==> config.mk <==
export PLATFORM = ihp-sg13g2
export DESIGN_NAME = lm70_spi_sequencer
export DESIGN_NICKNAME = d
export VERILOG_FILES = /design/src/rtl/lm70_pkg.sv /design/src/rtl/lm70_sck_gen.sv /design/src/rtl/lm70_spi_sequencer.sv
export SDC_FILE = /design/constraint.sdc
export NUM_CORES = 1
export LEC_CHECK = 0
export BUFFER_PORTS_ARGS = -buffer_cell sg13g2_buf_2
export CORE_ASPECT_RATIO = 0.8
export CORE_UTILIZATION = 55
export DETAILED_ROUTE_END_ITERATION = 10
export GPL_TIMING_DRIVEN = 0
export PLACE_DENSITY = 0.82
export SETUP_SLACK_MARGIN = 0.02
export SLEW_MARGIN = 10
export SYNTH_ARGS = -nofsm -noshare
export SYNTH_HDL_FRONTEND = slang
export SYNTH_HIERARCHICAL = 1
export SYNTH_SLANG_ARGS = --single-unit
export TNS_END_PERCENT = 1
==> constraint.sdc <==
create_clock -name clk -period 1.7 [get_ports clk]
set_clock_uncertainty 0.05 [all_clocks]
set_input_delay 0.255 -clock clk [delete_from_list [all_inputs] [get_ports clk]]
set_output_delay 0.255 -clock clk [all_outputs]
set_load 0.005 [all_outputs]
==> src/rtl/lm70_pkg.sv <==
// Shared types and LM70 frame field positions for the LM70 SPI sequencer.
package lm70_pkg;

  typedef enum logic [2:0] {
    ST_IDLE  = 3'd0,
    ST_SETUP = 3'd1,
    ST_SHIFT = 3'd2,
    ST_HOLD  = 3'd3,
    ST_LATCH = 3'd4
  } state_t;

  localparam int TEMP_MSB = 15;
  localparam int INT_LSB  = 7;

  // Integer degrees from a raw frame; negative readings clamp to zero, fraction truncated.
  function automatic logic [7:0] lm70_int(input logic [15:0] raw);
    if (raw[TEMP_MSB]) begin
      return 8'd0;
    end else begin
      return raw[TEMP_MSB-1:INT_LSB];
    end
  endfunction

endpackage

==> src/rtl/lm70_sck_gen.sv <==
// SCK divider for the LM70 sequencer: toggles sck every SCK_DIV clocks while i_run is high,
// flags the edge that raises sck and the edge that completes 2*NBITS toggles.
module lm70_sck_gen #(
  parameter int SCK_DIV = 2,
  parameter int NBITS   = 16
) (
  input  logic clk,
  input  logic rst_n,
  input  logic i_run,
  output logic o_sck,
  output logic o_rise,
  output logic o_done
);

  localparam int DIV_W = $clog2(SCK_DIV + 1);
  localparam int TOG_W = $clog2(2 * NBITS + 1);

  logic [DIV_W-1:0] r_div_cnt;
  logic [TOG_W-1:0] r_tog_cnt;
  logic             r_sck;
  logic             w_toggle;

  assign w_toggle = i_run & (r_div_cnt == DIV_W'(SCK_DIV - 1));
  assign o_rise   = w_toggle & ~r_sck;
  assign o_done   = w_toggle & (r_tog_cnt == TOG_W'(2 * NBITS - 1));
  assign o_sck    = r_sck;

  // Divider and toggle counter; everything returns to idle-low as soon as i_run drops.
  always_ff @(posedge clk or negedge rst_n) begin
    if (!rst_n) begin
      r_div_cnt <= '0;
      r_tog_cnt <= '0;
      r_sck     <= 1'b0;
    end else if (!i_run) begin
      r_div_cnt <= '0;
      r_tog_cnt <= '0;
      r_sck     <= 1'b0;
    end else if (w_toggle) begin
      r_div_cnt <= '0;
      r_tog_cnt <= r_tog_cnt + TOG_W'(1);
      r_sck     <= ~r_sck;
    end else begin
      r_div_cnt <= r_div_cnt + DIV_W'(1);
    end
  end

endmodule

==> src/rtl/lm70_spi_sequencer.sv <==
// LM70 SPI read sequencer: one-shot or periodic reads, single-deep request queue.
// Optional LM70_AVG_EN: temp_int becomes the mean of the last four integer samples.
module lm70_spi_sequencer
  import lm70_pkg::*;
#(
  parameter int SCK_DIV  = 2,
  parameter int NBITS    = 16,
  parameter int CS_SETUP = 2,
  parameter int CS_HOLD  = 2,
  parameter int PERIOD   = 1000
) (
  input  logic        clk,
  input  logic        rst_n,
  input  logic        ena,
  input  logic        auto_en,
  input  logic        req,
  input  logic        sio,
  output logic        cs_n,
  output logic        sck,
  output logic        busy,
  output logic        temp_valid,
  output logic [15:0] temp_raw,
  output logic [7:0]  temp_int
);

  localparam int PER_W = $clog2(PERIOD + 1);
  localparam int CNT_W = $clog2(((CS_SETUP > CS_HOLD) ? CS_SETUP : CS_HOLD) + 1);

  state_t           r_state;
  logic [CNT_W-1:0] r_cnt;
  logic [PER_W-1:0] r_per_cnt;
  logic             r_pending;
  logic             r_cs_n;
  logic             r_busy;
  logic             r_temp_valid;
  logic [15:0]      r_shift;
  logic [15:0]      r_temp_raw;
  logic [7:0]       r_temp_int;

  logic             w_sck, w_rise, w_done, w_tick, w_trigger, w_start;
  logic [7:0]       w_new_int, w_int_nxt;

  assign w_tick    = auto_en & (r_per_cnt == PER_W'(PERIOD - 1));
  assign w_trigger = req | w_tick;
  assign w_start   = ena & (w_trigger | r_pending);
  assign w_new_int = lm70_int(r_shift);

  lm70_sck_gen #(
    .SCK_DIV (SCK_DIV),
    .NBITS   (NBITS)
  ) u_sck_gen (
    .clk    (clk),
    .rst_n  (rst_n),
    .i_run  (r_state == ST_SHIFT),
    .o_sck  (w_sck),
    .o_rise (w_rise),
    .o_done (w_done)
  );

  // Auto-sample period counter, parked at zero while auto sampling is off.
  always_ff @(posedge clk or negedge rst_n) begin
    if (!rst_n) begin
      r_per_cnt <= '0;
    end else if (!auto_en) begin
      r_per_cnt <= '0;
    end else if (r_per_cnt == PER_W'(PERIOD - 1)) begin
      r_per_cnt <= '0;
    end else begin
      r_per_cnt <= r_per_cnt + PER_W'(1);
    end
  end

`ifdef LM70_AVG_EN
  logic [7:0] r_h1, r_h2, r_h3;
  logic       r_hist_vld;
  logic [9:0] w_sum;

  // Until the first frame lands, the new sample stands in for the whole history.
  always_comb begin
    if (r_hist_vld) begin
      w_sum = {2'b00, w_new_int} + {2'b00, r_h1} + {2'b00, r_h2} + {2'b00, r_h3};
    end else begin
      w_sum = {w_new_int, 2'b00};
    end
  end

  assign w_int_nxt = w_sum[9:2];

  // History of the three previous integer samples, advanced on each latch.
  always_ff @(posedge clk or negedge rst_n) begin
    if (!rst_n) begin
      r_h1       <= 8'd0;
      r_h2       <= 8'd0;
      r_h3       <= 8'd0;
      r_hist_vld <= 1'b0;
    end else if (r_state == ST_LATCH) begin
      r_h1       <= w_new_int;
      r_h2       <= r_hist_vld ? r_h1 : w_new_int;
      r_h3       <= r_hist_vld ? r_h2 : w_new_int;
      r_hist_vld <= 1'b1;
    end else begin
      r_hist_vld <= r_hist_vld;
    end
  end
`else
  assign w_int_nxt = w_new_int;
`endif

  // Transaction FSM with registered chip select, busy, and result outputs.
  always_ff @(posedge clk or negedge rst_n) begin
    if (!rst_n) begin
      r_state      <= ST_IDLE;
      r_cnt        <= '0;
      r_pending    <= 1'b0;
      r_cs_n       <= 1'b1;
      r_busy       <= 1'b0;
      r_temp_valid <= 1'b0;
      r_shift      <= 16'h0000;
      r_temp_raw   <= 16'h0000;
      r_temp_int   <= 8'd0;
    end else begin
      r_temp_valid <= 1'b0;
      if (w_trigger && (r_state != ST_IDLE)) begin
        r_pending <= 1'b1;
      end
      case (r_state)
        ST_IDLE: begin
          r_cs_n <= 1'b1;
          if (w_start) begin
            r_state   <= ST_SETUP;
            r_cs_n    <= 1'b0;
            r_busy    <= 1'b1;
            r_pending <= 1'b0;
            r_cnt     <= '0;
          end
        end
        ST_SETUP: begin
          if (r_cnt == CNT_W'(CS_SETUP - 1)) begin
            r_state <= ST_SHIFT;
            r_cnt   <= '0;
          end else begin
            r_cnt <= r_cnt + CNT_W'(1);
          end
        end
        ST_SHIFT: begin
          if (w_rise) begin
            r_shift <= {r_shift[14:0], sio};
          end
          if (w_done) begin
            r_state <= ST_HOLD;
            r_cnt   <= '0;
          end
        end
        ST_HOLD: begin
          if (r_cnt == CNT_W'(CS_HOLD - 1)) begin
            r_state <= ST_LATCH;
            r_cs_n  <= 1'b1;
          end else begin
            r_cnt <= r_cnt + CNT_W'(1);
          end
        end
        ST_LATCH: begin
          r_temp_raw   <= r_shift;
          r_temp_int   <= w_int_nxt;
          r_temp_valid <= 1'b1;
          r_busy       <= 1'b0;
          r_state      <= ST_IDLE;
        end
        default: begin
          r_state <= ST_IDLE;
          r_cs_n  <= 1'b1;
          r_busy  <= 1'b0;
        end
      endcase
    end
  end

  assign cs_n       = r_cs_n;
  assign sck        = w_sck;
  assign busy       = r_busy;
  assign temp_valid = r_temp_valid;
  assign temp_raw   = r_temp_raw;
  assign temp_int   = r_temp_int;

endmodule

==> results of run 1 <==
==> how the worst max path moves through the flow <==
stage | from | end | slack (ps) | depth (start not counted)
after floorplan | r_state[2] | r_cnt[0] | 450 | 10
after global placement | r_state[0] | r_cnt[1] | 300 | 9
after detailed placement | r_state[2] | r_shift[13] | -90 | 10
after CTS | r_state[2] | r_shift[10] | 30 | 10
after global routing | r_state[2] | r_cnt[1] | 20 | 11
final | r_state[2] | r_cnt[0] | 160 | 11
==> cell usage in the layout, fill, tap and decap left out, types with 2 or more instances in the layout <==
cell type,instances
dfrbpq_1,68
buf_2,35
mux2_1,27
buf_1,22
inv_1,19
buf_8,18
nand2b_1,16
nand2_1,16
nor2_1,15
o21ai_1,14
xor2_1,9
and2_1,8
nand3_1,6
a21oi_1,6
mux2_2,6
xnor2_1,4
nor3_1,4
nand3b_1,3
nand4_1,2
nor4_1,2
or4_1,2
a22oi_1,2
buf_4,2
inv_2,2
or3_1,2
==> report_power, final <==
part	internal [W]	switching, W	total [W]
registers	0.00215	0.0000129	0.00216
logic	0.0000205	0.0000290	0.0000495
clock network	0.000729	0.000442	0.00117
==> flip-flops by register name, summed over array words and instances (netlist names) <==
name and cells:
r_pending 1, temp_valid 1, busy 1, u_sck_gen/o_sck 1, u_sck_gen/r_div_cnt 2, r_cnt 2
r_per_cnt 10, temp_int 8, u_sck_gen/r_tog_cnt 6, r_state 3, cs_n 1, r_shift 16
temp_raw 16
==> metrics by stage <==
stage	std cells	setup slack [ps]	power, W
after global placement	270	299	0.00222
after detailed placement	287	-85.0	0.00223
after global routing	319	24.1	0.00347
final	319	164	0.00338
after floorplan	237	448	0.00219
after CTS	317	25.0	0.00340
==> worst max-delay path, cell delays in order (launching register included) <==
cell and delay (ps):
dfrbpq_1 180, buf_8 80, buf_4 90, nor2_2 50, and2_2 160, nand2b_1 80
or4_1 220, inv_2 40, o21ai_1 50, nand2b_1 100, a221oi_1 200, a21oi_1 120
==> cell type report <==
cell class | count | area share
buffer | 7 | 0.0141
clock buffer | 17 | 0.0636
clock inverter | 12 | 0.0106
inverter | 9 | 0.00854
multi-input combinational | 153 | 0.289
sequential | 68 | 0.541
timing repair buffer | 53 | 0.0734
==> cells in the mapped netlist, types with 3 or more instances <==
master	number	area, µm²
buf_1	3	21.8
nand3_1	6	54.4
nor2_1	15	109
nor3_1	4	36.3
dfrbpq_1	68	3330
nand3b_1	3	38.1
nand2b_1	16	145
a21oi_1	6	54.4
inv_1	9	49.0
mux2_1	27	490
xnor2_1	4	58.1
o21ai_1	14	127
and2_1	8	72.6
nand2_1	16	116
xor2_1	9	131
mux2_2	6	120
==> kinds of logic (layout without fill, tap and decap cells) <==
kind of cell	Yosys count	after routing	synth area share
compound gates	24	24	0.0439
xor+xnor	13	13	0.0360
buf+inv	16	98	0.0259
flops	68	68	0.635
mux	33	33	0.116
simple gates	83	83	0.143
==> routing by layer <==
layer | routed length [µm] | vias to the layer above | global-route usage
Metal1 | - | 1024 | -
Metal2 | 4230 | 854 | 0.177
Metal3 | 3580 | 4 | 0.0989
Metal4 | 6 | 0 | 0
Metal5 | 0 | - | 0
==> timing repair <==
| action | 4_1_cts | 5_1_grt |
|---|---|---|
| setup buffers | 1 | 2 |
| hold endpoints to repair | 0 | 0 |
| endpoints found under the setup margin | 8 | 16 |
| pin swaps | 1 | 3 |
| resized for setup | 0 | 4 |
| hold buffers | 0 | 0 |
==> impl_metrics.toml, run 1 <==
[status]
status = "complete, but fails checks"
violations = "max-fanout violations"

[clocking]
cts_made_buffers = 17
cts_tree = "built"
clk_pin_slew_worst_paths_ps = 30
cts_num_sinks = 68
clk_path_buf_depth = 2
clock_tree.root_cell = "buf_4"
insertion_delay_ps = 330
htreeDepth = 4

[sta]
worstMarginPinSlew_ps = 231
setup-tns-final_ps = 0
slew_headroom = 0.908
drv_fanout = 1
hold_viol = 0
fmax_ghz = 0.651
hold_slack_ps = 61.4
fin_crit_sh = 0.903
period_needed_ps = 1540
drv_slew = 0
rsz0062_at_grt = "false"
setup_viol = 0

[job]
maxCapViolations = 0

[finish]
drive_above_1_share = 0.210
ff_latch_area_um2 = 3330
final_core_util = 0.683
multi_input_area_um2 = 1780
final_area_um2 = 6160
fin_nets = 315
fillers = 411
num_antenna_cells = 0
area_growth_pct = 17.4

[grt]
grt_antenna_before_repair = 0
grt_pass1_vias = 1988
grt_first_pass_wirelength_um = 12700
grt-ovfl-total = 0
grt_max_degree = 17
track_usage = 0.0659

[logic_synthesis]
syn_inst = 237
ys_types = 32
synth-seq-area-share = 0.635
synth_warnings = 4
ys_ff_latch = 68
syn_avg_cell_area_um2 = 22.1
synth_flop_cell = "dfrbpq_1"
synth_area_um2 = 5250
syn-num-nets = 243

[critical_path]
arrival_ps = 1690
endpoint_kind = "register"
path_class = "register to register"
worstPathRequired_ps = 1850
cp-start-kind = "register"
r2r-end = "r_cnt[0]"
cp_max_fo = 8
r2r_setup_slack_ps = 160
r2r_start = "r_state[2]"
reg2regPathDepth = 11

[worst_hold_path]
holdPathEnd = "r_per_cnt[2]"
holdPathStages = 2
hold_path_class = "primary input to register"
min_from = "auto_en"

[floorplan]
tapCellCount = 0
die_w_um = 144
dieArea_um2 = 17600
floorplan.initialDensity = 0.581
dieHeight_um = 122
num_rows = 22
pin_count = 34
coreArea_um2 = 9020

[placed_design]
gp_congestion = 0.481
portBuffers = 33
hpwlAfterDp_um = 5640
place_area_um2 = 5670

[route]
via_per_inst = 5.90
drt-pass1-iter-count = 4
drt-total-wl_um = 7820
drc = 0
wire_per_inst_um = 24.5
dr.first_iter.drc_count = 99
drtAntennaViolNets = 0
route.vias.total = 1882

[power_and_ir_drop]
leakage_nw = 222
power.density_nw_per_um2 = 549
vdd_drop_max_uv = 4760
No activity file was read; power rests on OpenSTA's default activity.
==> run 2: changes to the inputs <==
--- a/config.mk
+++ b/config.mk
@@ -15,6 +15,5 @@
 export SLEW_MARGIN = 10
 export SYNTH_ARGS = -nofsm -noshare
 export SYNTH_HDL_FRONTEND = slang
-export SYNTH_HIERARCHICAL = 1
 export SYNTH_SLANG_ARGS = --single-unit
 export TNS_END_PERCENT = 1
==> run 2 against run 1 <==
The run still ends with max-fanout violations unresolved. First-iteration DRC count shrank 14%. Clock-buffer cell count unchanged. Design area down 1.3%. Core utilization decreased by 0.59 points. Synthesized area down 1.3%. Die area is 0.97% lower. Via count is 4.6% lower. Combinational power rose to 10 times the previous value. Register-to-register slack got worse by 40 ps. Synthesized cell count shrank 2.5%. Sequential power rose by 15%.
==> impl_metrics.toml, run 2 <==
[status]
status = "complete, but fails checks"
violations = "max-fanout violations"

[grt]
grt_first_pass_wirelength_um = 12500
grt-ovfl-total = 0
grt_antenna_before_repair = 0
grt_max_degree = 17
track_usage = 0.0655
grt_pass1_vias = 1943

[logic_synthesis]
synth_most_common_cell = "dfrbpq_1"
yosysTopAreaCellShare = 0.644
synth-simple-area-share = 0.143
synth_area_um2 = 5180
synth_flop_cell = "dfrbpq_1"
syn_inst = 231
synthXorXnorAreaFrac = 0.0449
yosys-top-cells-area = "dfrbpq_1 64%, mux2_1 11%, xor2_1 3.4%, nor2_1 2.4%, nand2b_1 2.3%"
yosys-top-cells-count = "68 x dfrbpq_1, 32 x mux2_1, 17 x nor2_1"
synth_comb_area_leader = "simple AND/OR/NAND/NOR gates"
synth_warnings = 1
syn-num-nets = 237
synth-seq-area-share = 0.644
synth.largest_area_cell = "dfrbpq_1"
synth_mux_area_frac = 0.112
ys_types = 27
syn_avg_cell_area_um2 = 22.4
synth_compound_area_frac = 0.0343
ys_ff_latch = 68

[critical_path]
crit_top_cell = "buf_1"
r2r_setup_slack_ps = 120
r2r-end = "r_shift[11]"
cpPeakStageDelay_ps = 220
reg2regPathDepth = 9
arrival_ps = 1730
endpoint_kind = "register"
cp_max_fo = 8
r2r_start = "r_state[0]"
worstPathRequired_ps = 1860
cp-start-kind = "register"
path_cells = "buf_2 -> buf_1 -> or2_1 -> buf_4 -> buf_1 -> nor3_2 -> buf_8 -> buf_1 -> mux2_1"
cp_slowest_cell = "mux2_1"
path_class = "register to register"

[worst_hold_path]
min_from = "auto_en"
hold_path_class = "primary input to register"
holdPathEnd = "r_per_cnt[4]"
holdPathStages = 2

[clocking]
clk_pin_slew_worst_paths_ps = 30
cts_num_sinks = 68
insertion_delay_ps = 320
clock_tree.root_cell = "buf_4"
cts_resized = 0
clk_path_buf_depth = 2
cts_made_buffers = 17
ctsHoldBuffers = 0
cts_tree = "built"
htreeDepth = 4

[finish]
fin_nets = 309
area_growth_pct = 17.4
multi_input_area_um2 = 1730
fillers = 414
drive_above_1_share = 0.179
ff_latch_area_um2 = 3330
num_antenna_cells = 0
final_common_cell = "dfrbpq_1"
final_cell_mix = "68 x dfrbpq_1, 34 x buf_2, 32 x mux2_1"

[route]
drt-pass1-iter-count = 4
wire_per_inst_um = 24.7
dr.first_iter.drc_count = 85
via_per_inst = 5.74
wl_metal3_um = 3350
drc = 0
top_layer = "Metal4"
drt-total-wl_um = 7730
wl_metal2_um = 4320
wl_metal4_um = 54
drtAntennaViolNets = 0
route.vias.total = 1796

[placed_design]
hpwlAfterDp_um = 5880
gp_congestion = 0.470
portBuffers = 33
dp_slack_ps = -133

[power_and_ir_drop]
leakage_nw = 219
p_clk_frac = 0.281
vdd_drop_max_uv = 6120
p_comb_frac = 0.121
p_sw_w = 0.000763
swShare = 0.184
p_int_w = 0.00338
power.density_nw_per_um2 = 681
pwr-share-seq = 0.599

[floorplan]
num_rows = 22
floorplan.initialDensity = 0.576
dieArea_um2 = 17500
coreArea_um2 = 8980
dieHeight_um = 122
die_w_um = 143
pin_count = 34
tapCellCount = 0

[sta]
setup_viol = 0
worstMarginPinSlew_ps = 252
period_needed_ps = 1580
hold_viol = 0
fin_crit_sh = 0.928
worst_slack_ps = 123
drv_fanout = 1
rsz0062_at_grt = "false"
fmax_ghz = 0.634
setup-tns-final_ps = 0
drv_slew = 0
slew_headroom = 0.900

[job]
maxCapViolations = 0
-- run 2: cell count changes after synthesis, moves of 3 or more --
cell,previous run,this run
mux2_1,27,32
and4_1,1,4
nand3_1,6,10
nor3_1,4,1
nand2b_1,16,13
mux2_2,6,0
xor2_1,9,12
-- run 2: metal layers --
layer / vias up / GRT usage
Metal1: 994 / -
Metal2: 792 / 0.168
Metal5: - / 0
Metal4: 0 / 0
Metal3: 10 / 0.102
-- run 2: area by class of cell --
type / count / area share
clock buffers: 17 / 0.0645
clock inverters: 12 / 0.0107
plain buffers: 7 / 0.0125
multi-input cells: 149 / 0.285
flip-flops and latches: 68 / 0.548
inverters: 7 / 0.00627
repair buffers: 53 / 0.0731
-- run 2: cell families (layout without fill, tap and decap cells) --
logic type / count (synthesis) / count (layout)
compound gates: 19 / 19
xor+xnor: 16 / 16
buf+inv: 14 / 96
flops: 68 / 68
mux: 32 / 32
simple gates: 82 / 82
-- run 2: what timing repair did --
| item | CTS | global route |
|---|---|---|
| setup endpoints to repair | 8 | 0 |
| setup buffers | 1 | 0 |
| hold endpoints to repair | 0 | 0 |
-- run 2: how the worst max path moves through the flow --
stage                          start           end  slack (ps)  depth (start not counted)
final                     r_state[0]   r_shift[11]         120                          9
after global routing      r_state[0]   temp_int[6]          40                          9
after CTS                 r_state[0]   r_shift[10]         120                          9
after detailed placement  r_state[0]   r_shift[10]        -130                          9
after global placement         rst_n  temp_raw[14]         340                          1
after floorplan           r_state[2]   r_shift[15]         450                          6
-- run 2: through the flow --
stage	hold WS, ps	instance area (µm²)	util	power [W]	cells
after floorplan	189	5180	-	0.00283	231
after global placement	199	5480	0.610	0.00295	264
after detailed placement	204	5610	0.625	0.00300	283
after CTS	67.7	6080	0.677	0.00417	313
after global routing	59.5	6080	0.677	0.00431	313
final	79.0	6080	0.677	0.00414	313
-- run 2: critical path, delay by kind of cell (launching register included) --
kind / cells / cell delay, ps
buffers and inverters: 6 / 750
and+or+nand+nor: 2 / 270
muxes: 1 / 220
DFF: 1 / 170
-- run 2: power groups by stage --
stage / Combinational (W) / Clock [W] / Sequential, W
after floorplan: 0.000346 / 0 / 0.00248
after global placement: 0.000455 / 0 / 0.00250
after detailed placement: 0.000502 / 0 / 0.00250
after CTS: 0.000507 / 0.00118 / 0.00248
after global routing: 0.000555 / 0.00126 / 0.00249
final: 0.000500 / 0.00116 / 0.00248
